### config.mk
export PLATFORM = ihp-sg13g2
export DESIGN_NAME = pulse_gen
export DESIGN_NICKNAME = d
export VERILOG_FILES = /design/src/rtl/pulse_gen.sv
export SDC_FILE = /design/constraint.sdc
export NUM_CORES = 1
export LEC_CHECK = 0
export ABC_AREA = 1
export CAP_MARGIN = 10
export CORE_AREA = 24 24 87 90
export CTS_BUF_LIST = sg13g2_buf_16
export DETAILED_ROUTE_END_ITERATION = 8
export DIE_AREA = 0 0 111 114
export DONT_BUFFER_PORTS = 1
export PLACE_DENSITY = 0.46
export SETUP_SLACK_MARGIN = 0.2
export SLEW_MARGIN = 20
export SYNTH_ARGS = -nofsm -noshare
export SYNTH_HDL_FRONTEND = slang
export SYNTH_SLANG_ARGS = --single-unit
### constraint.sdc
create_clock -name clk -period 2.15 [get_ports clk]
set_clock_uncertainty 0.1 [all_clocks]
set_input_delay 0.43 -clock clk [delete_from_list [all_inputs] [get_ports clk]]
set_output_delay 0.43 -clock clk [all_outputs]
set_load 0.005 [all_outputs]
### src/rtl/pulse_gen.sv
// -----------------------------------------------------------------------------
// pulse_gen
//
// Turns a single-cycle trigger strobe into a fixed-length pulse on a registered
// output pin.  Consecutive pulses are separated by a guaranteed inactive gap.
// Triggers that arrive while a pulse or gap is in progress are either queued
// or discarded.  A discarded trigger is reported with a one-cycle strobe.
//
// Build option:
//   PULSE_GEN_QUEUE_EN  defined   -> 2-bit saturating request queue (max 3 waiting)
//                       undefined -> no queue; a trigger while busy is discarded,
//                                    except in the final gap cycle, where it
//                                    starts the next pulse.
//
// Parameters:
//   HIGH_CYCLES   active pulse length in clk cycles (1..255)
//   GAP_CYCLES    minimum inactive cycles between pulses (0..255)
//   ACTIVE_LEVEL  level driven on out during a pulse; idle level is its inverse
//
// Ports:
//   clk      in   single clock, rising-edge
//   rst      in   asynchronous active-high reset
//   trig     in   single-cycle request strobe, synchronous to clk
//   out      out  registered pulse output
//   busy     out  registered; high while a pulse, gap or queued request exists
//   dropped  out  registered one-cycle strobe, the cycle after a discarded trig
// -----------------------------------------------------------------------------
module pulse_gen #(
   parameter int unsigned HIGH_CYCLES  = 4,
   parameter int unsigned GAP_CYCLES   = 2,
   parameter logic        ACTIVE_LEVEL = 1'b1
) (
   input  logic clk,
   input  logic rst,
   input  logic trig,
   output logic out,
   output logic busy,
   output logic dropped
);

   typedef enum logic [1:0] {
      S_IDLE   = 2'd0,
      S_ACTIVE = 2'd1,
      S_GAP    = 2'd2
   } state_t;

   // Counter reload values: the counter runs from N-1 down to 0, so a phase
   // lasts exactly N cycles.
   localparam logic [7:0] HIGH_LOAD  = 8'(HIGH_CYCLES - 1);
   localparam logic [7:0] GAP_LOAD   = (GAP_CYCLES == 0) ? 8'd0 : 8'(GAP_CYCLES - 1);
   localparam logic       GAP_EN     = (GAP_CYCLES != 0) ? 1'b1 : 1'b0;
   localparam logic       IDLE_LEVEL = ~ACTIVE_LEVEL;

`ifdef PULSE_GEN_QUEUE_EN
   localparam logic QUEUE_EN = 1'b1;
`else
   localparam logic QUEUE_EN = 1'b0;
`endif

   state_t     state_r;
   state_t     state_nxt_s;
   logic [7:0] cnt_r;
   logic [7:0] cnt_nxt_s;
   logic       out_r;
   logic       out_nxt_s;
   logic       busy_r;
   logic       busy_nxt_s;
   logic       dropped_r;
   logic       dropped_nxt_s;
   logic [1:0] pending_s;
   logic [1:0] pending_nxt_s;
   logic       gap_end_s;
   logic       can_queue_s;

`ifdef PULSE_GEN_QUEUE_EN
   logic [1:0] pending_r;

   // Queued-request counter; cleared by reset without any dropped strobe
   always_ff @(posedge clk or posedge rst) begin
      if (rst) begin
         pending_r <= 2'd0;
      end else begin
         pending_r <= pending_nxt_s;
      end
   end

   assign pending_s = pending_r;
`else
   assign pending_s = 2'd0;
`endif

   // A trigger may be queued only when the queue exists and is not full
   assign can_queue_s = QUEUE_EN && (pending_s != 2'd3);

   // Last cycle of the inactive gap.  With no gap configured, the last active
   // cycle takes that role so pulses can run back-to-back.
   always_comb begin
      gap_end_s = 1'b0;
      case (state_r)
         S_ACTIVE: gap_end_s = (cnt_r == 8'd0) && !GAP_EN;
         S_GAP:    gap_end_s = (cnt_r == 8'd0);
         default:  gap_end_s = 1'b0;
      endcase
   end

   // Next-state, counter, queue and drop-strobe decode
   always_comb begin
      state_nxt_s   = state_r;
      cnt_nxt_s     = cnt_r;
      out_nxt_s     = out_r;
      pending_nxt_s = pending_s;
      dropped_nxt_s = 1'b0;

      case (state_r)
         S_IDLE: begin
            if (trig) begin
               state_nxt_s = S_ACTIVE;
               cnt_nxt_s   = HIGH_LOAD;
               out_nxt_s   = ACTIVE_LEVEL;
            end else begin
               cnt_nxt_s   = 8'd0;
               out_nxt_s   = IDLE_LEVEL;
            end
         end

         S_ACTIVE, S_GAP: begin
            if (gap_end_s) begin
               if (pending_s != 2'd0) begin
                  // Oldest queued request starts now; a trig arriving in the
                  // same cycle takes its place in the queue.
                  state_nxt_s = S_ACTIVE;
                  cnt_nxt_s   = HIGH_LOAD;
                  out_nxt_s   = ACTIVE_LEVEL;
                  if (trig) begin
                     pending_nxt_s = pending_s;
                  end else begin
                     pending_nxt_s = pending_s - 2'd1;
                  end
               end else if (trig) begin
                  // Trig in the final gap cycle starts the next pulse directly
                  state_nxt_s = S_ACTIVE;
                  cnt_nxt_s   = HIGH_LOAD;
                  out_nxt_s   = ACTIVE_LEVEL;
               end else begin
                  state_nxt_s = S_IDLE;
                  cnt_nxt_s   = 8'd0;
                  out_nxt_s   = IDLE_LEVEL;
               end
            end else begin
               if (cnt_r != 8'd0) begin
                  cnt_nxt_s = cnt_r - 8'd1;
                  out_nxt_s = (state_r == S_ACTIVE) ? ACTIVE_LEVEL : IDLE_LEVEL;
               end else begin
                  // Only ACTIVE with a non-zero gap gets here
                  state_nxt_s = S_GAP;
                  cnt_nxt_s   = GAP_LOAD;
                  out_nxt_s   = IDLE_LEVEL;
               end

               if (trig) begin
                  if (can_queue_s) begin
                     pending_nxt_s = pending_s + 2'd1;
                  end else begin
                     dropped_nxt_s = 1'b1;
                  end
               end else begin
                  pending_nxt_s = pending_s;
               end
            end
         end

         default: begin
            state_nxt_s   = S_IDLE;
            cnt_nxt_s     = 8'd0;
            out_nxt_s     = IDLE_LEVEL;
            pending_nxt_s = 2'd0;
         end
      endcase

      busy_nxt_s = (state_nxt_s != S_IDLE) || (pending_nxt_s != 2'd0);
   end

   // State, counter and output registers; reset drives the pin idle at once
   always_ff @(posedge clk or posedge rst) begin
      if (rst) begin
         state_r   <= S_IDLE;
         cnt_r     <= 8'd0;
         out_r     <= IDLE_LEVEL;
         busy_r    <= 1'b0;
         dropped_r <= 1'b0;
      end else begin
         state_r   <= state_nxt_s;
         cnt_r     <= cnt_nxt_s;
         out_r     <= out_nxt_s;
         busy_r    <= busy_nxt_s;
         dropped_r <= dropped_nxt_s;
      end
   end

   assign out     = out_r;
   assign busy    = busy_r;
   assign dropped = dropped_r;

endmodule

==> results of run 1 <==
## final cells by class
cell class | instances | area share
Sequential cell | 12 | 0.517
Multi-Input combinational cell | 36 | 0.295
Clock buffer | 3 | 0.120
Inverter | 13 | 0.0622
Timing Repair Buffer | 1 | 0.00638
## power by group through the flow
stage | clock, W | combinational (W) | sequential [W]
final | 0.000266 | 0.000230 | 0.000471
after detailed placement | 0 | 0.000232 | 0.000476
after CTS | 0.000269 | 0.000234 | 0.000474
after global placement | 0 | 0.000232 | 0.000476
after global routing | 0.000277 | 0.000269 | 0.000481
after floorplan | 0 | 0.000196 | 0.000463
## sequential cells by signal, indices dropped and copies added, names as in the netlist
name     count
dropped      1
out          1
state_r      1
cnt_r        8
busy         1
## cells in the mapped netlist
master	n
nor3_2	1
dfrbpq_1	12
nor3_1	1
nand2_2	4
a21oi_1	6
nand2b_1	3
nand2b_2	1
inv_1	13
nand3_1	2
o21ai_1	2
nor2b_1	1
nand2_1	9
nor2_2	2
nor2_1	2
xnor2_1	1
and2_1	1
## metrics by stage
step / hold slack (ns) / std cells
final: 0.177 / 65
after global routing: 0.210 / 65
after CTS: 0.181 / 65
after global placement: 0.174 / 62
after detailed placement: 0.176 / 62
after floorplan: 0.159 / 61
## worst min path at each step
stage	start	endpoint
6_report	cnt_r[7]	cnt_r[7]
5_1_grt	cnt_r[7]	cnt_r[7]
3_5_place_dp	cnt_r[7]	cnt_r[7]
4_1_cts	cnt_r[7]	cnt_r[7]
3_3_place_gp	cnt_r[7]	cnt_r[7]
2_1_floorplan	cnt_r[7]	cnt_r[7]
## layer usage
layer   wire (µm)  global-route usage
Metal4          0                   0
Metal2        708              0.0420
Metal3        529              0.0230
Metal5          0                   0
## worst max-delay path, stage by stage (launching register included)
cell	delay [ns]
dfrbpq_1	0.20
nor2_2	0.09
nand3_1	0.17
nor3_2	0.10
nand3_1	0.15
nand2b_2	0.12
nand2_2	0.09
nand2b_1	0.06
nand2_2	0.04
## cell families (layout without fill, tap and decap cells)
group	Yosys count	count (layout)	share of synthesized area
simple gates	27	27	0.250
flops	12	12	0.591
buf+inv	13	17	0.0712
xor+xnor	1	1	0.0146
compound gates	8	8	0.0730
==> results.txt, run 1 <==
Util after Layout -> 0.299
worst path required time -> 2.05 ns
post-placement setup slack -> 0.897 ns
Post-CTS Setup Bufs -> 0
Pre-antenna DRT Iters -> 3
DIE AREA -> 12700 µm²
max-fanout violation count -> 0
# clock sinks -> 12
quantity of I/O buffers inserted on ports -> 0
routability cong. -> 0.461
CTS tree -> built
Antenna diodes -> 0
fin crit share -> 0.577
hold path depth -> 2
row count -> 16
Comb power frac -> 0.238
initial antenna violation count -> 0
multi-input logic area -> 336 µm²
Max Slew Vio Count -> 0
share of layout cells above drive strength 1 -> 0.169
Starting Density -> 0.261
Gate Count Post-Synth -> 61
CTS Buffer Depth -> 2
Synth top area share -> 0.591
Switching Fraction -> 0.247
Critical Path Start -> cnt_r[0]
Hold Crit Class -> reg2reg
YS warnings -> 1
Num CTS Buffers -> 3
DP Area -> 1000 µm²
DR vias/cell -> 5.38
Avg Inst Size Synth -> 16.3 µm²
drt total wl -> 1240 µm
Tot Pwr -> 0.000967 W
RSZ-0062 raised after global routing -> no
Final HPWL DP -> 974 µm
Final Critical Period -> 1.24 ns
Routed Antenna Nets -> 0
starting DRC count in detailed routing -> 25
total gr overflow -> 0
IR drop worst, VDD -> 1.19 mV
post-route cell area -> 1140 µm²
FF-to-FF path depth -> 8
Post-CTS Hold Fix Bufs -> 0
most common cell after layout, fill and taps aside -> inv_1
Leakage -> 174 nW
status -> complete, no violations
FMAX -> 0.807 GHz
Core ar. -> 3800 µm²
io pins -> 6
Max Cap Viol -> 0
Clock Latency Late Sink -> 0.12 ns
Final Hold Fails -> 0
number of distinct library cells after synthesis -> 16
first-pass GRT wire length -> 2120 µm
Worst-Margin Slew -> 0.202 ns
Worst EP arrival -> 1.14 ns
P_sw -> 0.000239 W
number of global-route vias before repair -> 371
fillers -> 253
Post-Syn Nets -> 64
Pint -> 0.000727 W
H-tree depth -> 1
CP Launch Type -> flop
sequential share of power -> 0.487
Tap Count -> 0
critical path type -> reg2reg
reg2reg start -> cnt_r[0]
cell taking the most area after synthesis -> dfrbpq_1
Total Neg Setup Slack -> 0 ns
top post-synthesis cells by area -> dfrbpq_1 (59%), inv_1 (7.1%), nand2_1 (6.6%), a21oi_1 (5.5%), nand2_2 (4.4%)
Yosys reg bits -> 12
DRC violations left -> 0
Setup crit end kind -> flop
largest net degree at the start of global routing -> 8
gr usage total -> 0.0156
sequential share of the synthesized area -> 0.591
power per standard cell area -> 850 nW/µm²
reg2reg end -> cnt_r[0]
Worst setup endpoint -> cnt_r[0]
post-route setup slack -> 0.910 ns
r2r setup slk -> 0.91 ns
max-slew headroom at the worst pin -> 0.920
die width -> 111 µm
register area -> 588 µm²
crit path max fanout -> 7
Die Y -> 114 µm
WL per Instance -> 19.0 µm
Mapped Area -> 994 µm²
Final #Nets -> 70
Area Growth Syn to Fin -> 14.4%
Root Driver -> buf_16
endpoints failing setup -> 0
Clock Power Share -> 0.275
DR vias -> 350
post-CTS sizing -> 0
most frequent cells in the layout -> inv_1 (13), dfrbpq_1 (12), nand2_1 (9)
CTS clk-pin slew, worst paths -> 0.02 ns
Note: power is estimated with default switching activity, not from simulation.
==> inputs of run 2 (changes only) <==
--- a/config.mk
+++ b/config.mk
@@ -12,7 +12,7 @@
 export DETAILED_ROUTE_END_ITERATION = 8
 export DIE_AREA = 0 0 111 114
 export DONT_BUFFER_PORTS = 1
-export PLACE_DENSITY = 0.46
+export PLACE_DENSITY = 0.47
 export SETUP_SLACK_MARGIN = 0.2
 export SLEW_MARGIN = 20
 export SYNTH_ARGS = -nofsm -noshare
==> constraint.sdc (replaced) <==
create_clock -name clk -period 1.1 [get_ports clk]
set_clock_uncertainty 0.1 [all_clocks]
set_input_delay 0.22 -clock clk [delete_from_list [all_inputs] [get_ports clk]]
set_output_delay 0.22 -clock clk [all_outputs]
set_load 0.005 [all_outputs]
==> results.txt, run 2 (synthesized netlist as in run 1, its figures left out) <==
endpoints failing setup -> 0 (unchanged)
# clock sinks -> 12 (unchanged)
Setup crit end kind -> flop (unchanged)
FF-to-FF path depth -> 9 (was 8)
io pins -> 6 (unchanged)
DIE AREA -> 12700 µm² (unchanged)
fillers -> 260 (was 253)
hold path depth -> 1 (was 2)
gr usage total -> 0.0189 (was 0.0156)
Area Growth Syn to Fin -> 28.5% (was 14.4%)
largest net degree at the start of global routing -> 8 (unchanged)
Antenna diodes -> 0 (unchanged)
Util after Layout -> 0.336 (was 0.299)
Die Y -> 114 µm (unchanged)
reg2reg end -> cnt_r[0] (unchanged)
WL per Instance -> 18.5 µm (was 19.0 µm)
Tot Pwr -> 0.00207 W (was 0.000967 W)
Post-CTS Hold Fix Bufs -> 0 (unchanged)
starting DRC count in detailed routing -> 25 (unchanged)
routability cong. -> 0.458 (was 0.461)
Worst-Margin Slew -> 0.217 ns (was 0.202 ns)
slowest stage cell on the critical path -> dfrbpq_2 (was dfrbpq_1)
Core ar. -> 3800 µm² (unchanged)
Final #Nets -> 83 (was 70)
total gr overflow -> 0 (unchanged)
Num CTS Buffers -> 3 (unchanged)
DR vias -> 402 (was 350)
Clock Latency Late Sink -> 0.12 ns (about the same)
CP Launch Type -> flop (unchanged)
IR drop worst, VDD -> 7.48 mV (was 1.19 mV)
Worst EP arrival -> 0.99 ns (was 1.14 ns)
quantity of I/O buffers inserted on ports -> 0 (unchanged)
Root Driver -> buf_16 (unchanged)
reg2reg start -> cnt_r[0] (unchanged)
Tap Count -> 0 (unchanged)
Hold Slack -> 0.0838 ns (was 0.177 ns)
DR vias/cell -> 5.09 (was 5.38)
CTS tree -> built (unchanged)
Placed Cells -> 67 (was 62)
Pre-antenna DRT Iters -> 3 (unchanged)
drt total wl -> 1460 µm (was 1240 µm)
initial antenna violation count -> 0 (unchanged)
Hold Crit Class -> in2reg (was reg2reg)
Total Neg Setup Slack -> 0 ns (unchanged)
Top reg by flops -> cnt_r (unchanged)
crit path max fanout -> 4 (was 7)
number of global-route vias before repair -> 416 (was 371)
most frequent cells in the layout -> inv_1 (14), buf_1 (11), dfrbpq_1 (10) (was inv_1 (13), dfrbpq_1 (12), nand2_1 (9))
max-slew headroom at the worst pin -> 0.913 (was 0.920)
CTS Buffer Depth -> 2 (unchanged)
max reg flops -> 8 (unchanged)
fin crit share -> 0.990 (was 0.577)
H-tree depth -> 1 (unchanged)
critical path type -> reg2reg (unchanged)
row count -> 16 (unchanged)
Routed Antenna Nets -> 0 (unchanged)
Worst Hold Endpoint -> dropped (was cnt_r[7])
power per standard cell area -> 1620 nW/µm² (was 850 nW/µm²)
r2r setup slk -> 0.01 ns (was 0.91 ns)
slowest stage delay, CP -> 0.18 ns (was 0.20 ns)
Max Cap Viol -> 0 (unchanged)
hold path start -> trig (was cnt_r[7])
RSZ-0062 raised after global routing -> yes (was no)
die width -> 111 µm (unchanged)
first-pass GRT wire length -> 2430 µm (was 2120 µm)
DRC violations left -> 0 (unchanged)
most common cell after layout, fill and taps aside -> inv_1 (unchanged)
critical-path cell list -> nor2_2, nand3_1, nor3_2, nand3_1, buf_1, nand2b_2, nand2_2, nand2b_1, nand2_2 (was nor2_2, nand3_1, nor3_2, nand3_1, nand2b_2, nand2_2, nand2b_1, nand2_2)
Max Slew Vio Count -> 0 (unchanged)
CTS clk-pin slew, worst paths -> 0.02 ns (about the same)
Post-Layout Cell Count -> 79 (was 65)
Final Hold Fails -> 0 (unchanged)
Leakage -> 163 nW (was 174 nW)
worst path required time -> 1.01 ns (was 2.05 ns)
FMAX -> 0.919 GHz (was 0.807 GHz)
Final Critical Period -> 1.09 ns (was 1.24 ns)
max-fanout violation count -> 0 (unchanged)
status -> complete, no violations (unchanged)
Starting Density -> 0.261 (unchanged)
Final HPWL DP -> 1060 µm (was 974 µm)
share of layout cells above drive strength 1 -> 0.253 (was 0.169)
[run 2: cell count changes in the layout (fill, tap and decap cells not counted), sizes merged]
cell and change:
inv +1, buf +13
[run 2: metal layers]
metal / wire length (µm) / GRT usage / vias up
Metal4: 0 / 0 / 0
Metal3: 548 / 0.0261 / 0
Metal1: - / - / 232
Metal2: 912 / 0.0532 / 170
Metal5: 0 / 0 / -
[run 2: final cells by class]
cell class              instances  area, µm²  share of cell area
multi-input cells              36        352               0.276
repair buffers                 14        122              0.0952
inverters                      13       70.8              0.0554
clock buffers                   3        136               0.107
flip-flops and latches         12        591               0.463
clock inverters                 1       5.44             0.00426
[run 2: metrics by stage]
stage	instance area, µm²	setup slack (ns)
after global placement	1060	0.00514
after detailed placement	1060	0.00418
final	1280	0.0115
after floorplan	1000	0.0321
after global routing	1280	-0.0866
after CTS	1250	0.0261
[run 2: critical path: cells and delay by family (launching register included)]
kind	cells	cell delay [ns]
and+or+nand+nor	8	0.61
buffers and inverters	1	0.09
DFF	1	0.18
[run 2: worst max path at each step]
stage / cells past startpoint / start / end
4_1_cts: 9 / cnt_r[0] / cnt_r[0]
3_3_place_gp: 7 / cnt_r[1] / cnt_r[1]
6_report: 9 / cnt_r[0] / cnt_r[0]
3_5_place_dp: 7 / cnt_r[1] / cnt_r[1]
2_1_floorplan: 8 / cnt_r[0] / cnt_r[0]
5_1_grt: 9 / cnt_r[0] / busy
[run 2: timing repair]
action / CTS / global route
gates resized for setup: 3 / 2
endpoints found under the setup margin: 12 / 12
pin swaps: 1 / 1
setup buffers: 5 / 3
[run 2: power by group]
group	switching [W]	total, W	internal, W
clock	0.000130	0.000530	0.000399
combinational	0.000325	0.000614	0.000288
sequential	0.0000746	0.000924	0.000849
==> inputs of run 3 (changes only) <==
--- a/config.mk
+++ b/config.mk
@@ -6,13 +6,13 @@
 export NUM_CORES = 1
 export LEC_CHECK = 0
 export ABC_AREA = 1
+export BUFFER_PORTS_ARGS = -buffer_cell sg13g2_buf_2
 export CAP_MARGIN = 10
 export CORE_AREA = 24 24 87 90
 export CTS_BUF_LIST = sg13g2_buf_16
 export DETAILED_ROUTE_END_ITERATION = 8
 export DIE_AREA = 0 0 111 114
-export DONT_BUFFER_PORTS = 1
-export PLACE_DENSITY = 0.47
+export PLACE_DENSITY = 0.49
 export SETUP_SLACK_MARGIN = 0.2
 export SLEW_MARGIN = 20
 export SYNTH_ARGS = -nofsm -noshare
==> results.txt, run 3 (synthesized netlist as in run 1, its figures left out) <==
status -> finished, violations left (was complete, no violations)
violated checks -> setup timing
most common cell after layout, fill and taps aside -> buf_1 (was inv_1)
Post-Layout Cell Count -> 89 (was 79)
r2r setup slk -> -0.02 ns (was 0.01 ns)
H-tree depth -> 1 (unchanged)
Comb power frac -> 0.365 (was 0.297)
Metal2 WL -> 985 µm (was 912 µm)
Pint -> 0.00166 W (was 0.00154 W)
Setup crit end kind -> flop (unchanged)
# clock sinks -> 12 (unchanged)
CTS clk-pin slew, worst paths -> 0.02 ns (about the same)
quantity of I/O buffers inserted on ports -> 5 (was 0)
RSZ-0062 raised after global routing -> yes (unchanged)
number of global-route vias before repair -> 423 (was 416)
Final HPWL DP -> 1040 µm (was 1060 µm)
FF-to-FF path depth -> 11 (was 9)
DIE AREA -> 12700 µm² (unchanged)
Switching Fraction -> 0.273 (was 0.256)
IR drop worst, VDD -> 4.81 mV (was 7.48 mV)
crit path max fanout -> 2 (was 4)
DR vias/cell -> 5.10 (was 5.09)
Starting Density -> 0.261 (unchanged)
DRC violations left -> 0 (unchanged)
Crit. path cell count -> 11 (was 9)
hold path depth -> 2 (was 1)
starting DRC count in detailed routing -> 37 (was 25)
Clock Latency Late Sink -> 0.12 ns (about the same)
Placed Cells -> 72 (was 67)
CP top delay family -> buffers and inverters (was simple AND/OR/NAND/NOR gates)
largest net degree at the start of global routing -> 8 (unchanged)
WL per Instance -> 19.1 µm (was 18.5 µm)
slowest stage cell on the critical path -> dfrbpq_2 (unchanged)
slowest stage delay, CP -> 0.18 ns (about the same)
P_sw -> 0.000623 W (was 0.000530 W)
die width -> 111 µm (unchanged)
most frequent CP cell -> buf_1
Num CTS Buffers -> 3 (unchanged)
Antenna diodes -> 0 (unchanged)
Max Cap Viol -> 0 (unchanged)
Detail Route Metal4 WL -> 113 µm (was 0 µm)
critical path type -> reg2reg (unchanged)
gr usage total -> 0.0187 (was 0.0189)
post-route setup slack -> -0.0151 ns (was 0.0115 ns)
Util after Layout -> 0.368 (was 0.336)
Max Slew Vio Count -> 0 (unchanged)
FMAX -> 0.897 GHz (was 0.919 GHz)
row count -> 16 (unchanged)
WP buf/inv -> 7 (was 1)
first-pass GRT wire length -> 2480 µm (was 2430 µm)
most frequent cells in the layout -> buf_1 (15), inv_1 (12), dfrbpq_1 (10) (was inv_1 (14), buf_1 (11), dfrbpq_1 (10))
initial antenna violation count -> 0 (unchanged)
Leakage -> 160 nW (was 163 nW)
CTS tree -> built (unchanged)
sequential share of power -> 0.401 (was 0.447)
max-fanout violation count -> 0 (unchanged)
routability cong. -> 0.458 (about the same)
Root Driver -> buf_16 (unchanged)
Worst-Margin Slew -> 0.174 ns (was 0.217 ns)
DR vias -> 454 (was 402)
CTS Buffer Depth -> 2 (unchanged)
fin crit share -> 1.01 (was 0.990)
max reg flops -> 8 (unchanged)
worst path required time -> 0.99 ns (was 1.01 ns)
Area Growth Syn to Fin -> 40.7% (was 28.5%)
Tap Count -> 0 (unchanged)
Hold Crit Class -> in2reg (unchanged)
endpoints failing setup -> 1 (was 0)
Die Y -> 114 µm (unchanged)
Core ar. -> 3800 µm² (unchanged)
Total Neg Setup Slack -> -0.0151 ns (was 0 ns)
total gr overflow -> 0 (unchanged)
critical-path cell list -> nor2_2, buf_1, buf_1, buf_1, buf_1, buf_1, buf_1, buf_2, nand2_2, nand2_1, a21oi_1 (was nor2_2, nand3_1, nor3_2, nand3_1, buf_1, nand2b_2, nand2_2, nand2b_1, nand2_2)
power per standard cell area -> 1630 nW/µm² (was 1620 nW/µm²)
Worst EP arrival -> 1.01 ns (was 0.99 ns)
Top reg by flops -> cnt_r (unchanged)
CP Launch Type -> flop (unchanged)
share of layout cells above drive strength 1 -> 0.360 (was 0.253)
io pins -> 6 (unchanged)
Tot Pwr -> 0.00228 W (was 0.00207 W)
Pre-antenna DRT Iters -> 4 (was 3)
drt total wl -> 1700 µm (was 1460 µm)
Final #Nets -> 93 (was 83)
Clock Power Share -> 0.234 (was 0.256)
Routed Antenna Nets -> 0 (unchanged)
max-slew headroom at the worst pin -> 0.930 (was 0.913)
Final Critical Period -> 1.12 ns (was 1.09 ns)
Metal3 wire len -> 596 µm (was 548 µm)
fillers -> 244 (was 260)
Final Hold Fails -> 0 (unchanged)
[run 3: cell count changes in the layout (fill, tap and decap cells not counted), sizes merged]
cell  before  now
buf       17   27
[run 3: layout make-up]
class,instances,area (µm²),area share
Sequential cell,12,591,0.423
Multi-Input combinational cell,36,372,0.266
Timing Repair Buffer,24,220,0.157
Clock buffer,3,136,0.0973
Inverter,13,74.4,0.0532
Clock inverter,1,5.44,0.00389
[run 3: power by group through the flow]
stage | combinational [W] | sequential [W] | clock, W
5_1_grt | 0.000928 | 0.000935 | 0.000556
3_5_place_dp | 0.000562 | 0.000919 | 0
6_report | 0.000834 | 0.000916 | 0.000533
2_1_floorplan | 0.000389 | 0.000911 | 0
3_3_place_gp | 0.000566 | 0.000917 | 0
4_1_cts | 0.000647 | 0.000916 | 0.000535
[run 3: worst reg2reg max path, delay by kind of cell (launching register included)]
family                 cells  stage delay, ns
AOI/OAI and AO/OA          1            0.08
buffers and inverters      7            0.47
DFF                        1            0.18
and+or+nand+nor            3            0.16
[run 3: per-layer routing]
metal / GRT usage / up-vias / part of all wire
Metal4: 0 / 0 / 0.067
Metal3: 0.0261 / 12 / 0.35
Metal5: 0 / - / 0
Metal2: 0.0521 / 189 / 0.58
Metal1: - / 253 / -
[run 3: path summary, 6_finish.rpt]
path / startpoint / end
min in group asynchronous: rst / state_r[1]
hold reg to reg: cnt_r[7] / cnt_r[7]
max in group asynchronous: rst / cnt_r[0]
hold / removal: trig / dropped
setup reg to reg: cnt_r[0] / cnt_r[3]
setup / recovery: cnt_r[0] / cnt_r[3]
[run 3: timing repair]
item,in CTS,in global routing
pin swaps,0,2
setup buffers,9,4
endpoints found under the setup margin,12,12
hold buffers,0,0
gates resized for setup,4,10
[run 3: per-stage QoR]
stage | setup slack, ns | hold WS, ns | cell area (µm²)
after global placement | 0.0152 | 0.178 | 1100
after CTS | 0.0317 | 0.148 | 1320
after global routing | -0.110 | 0.155 | 1400
after detailed placement | 0.0244 | 0.175 | 1100
final | -0.0151 | 0.152 | 1400
after floorplan | 0.0321 | 0.158 | 1000
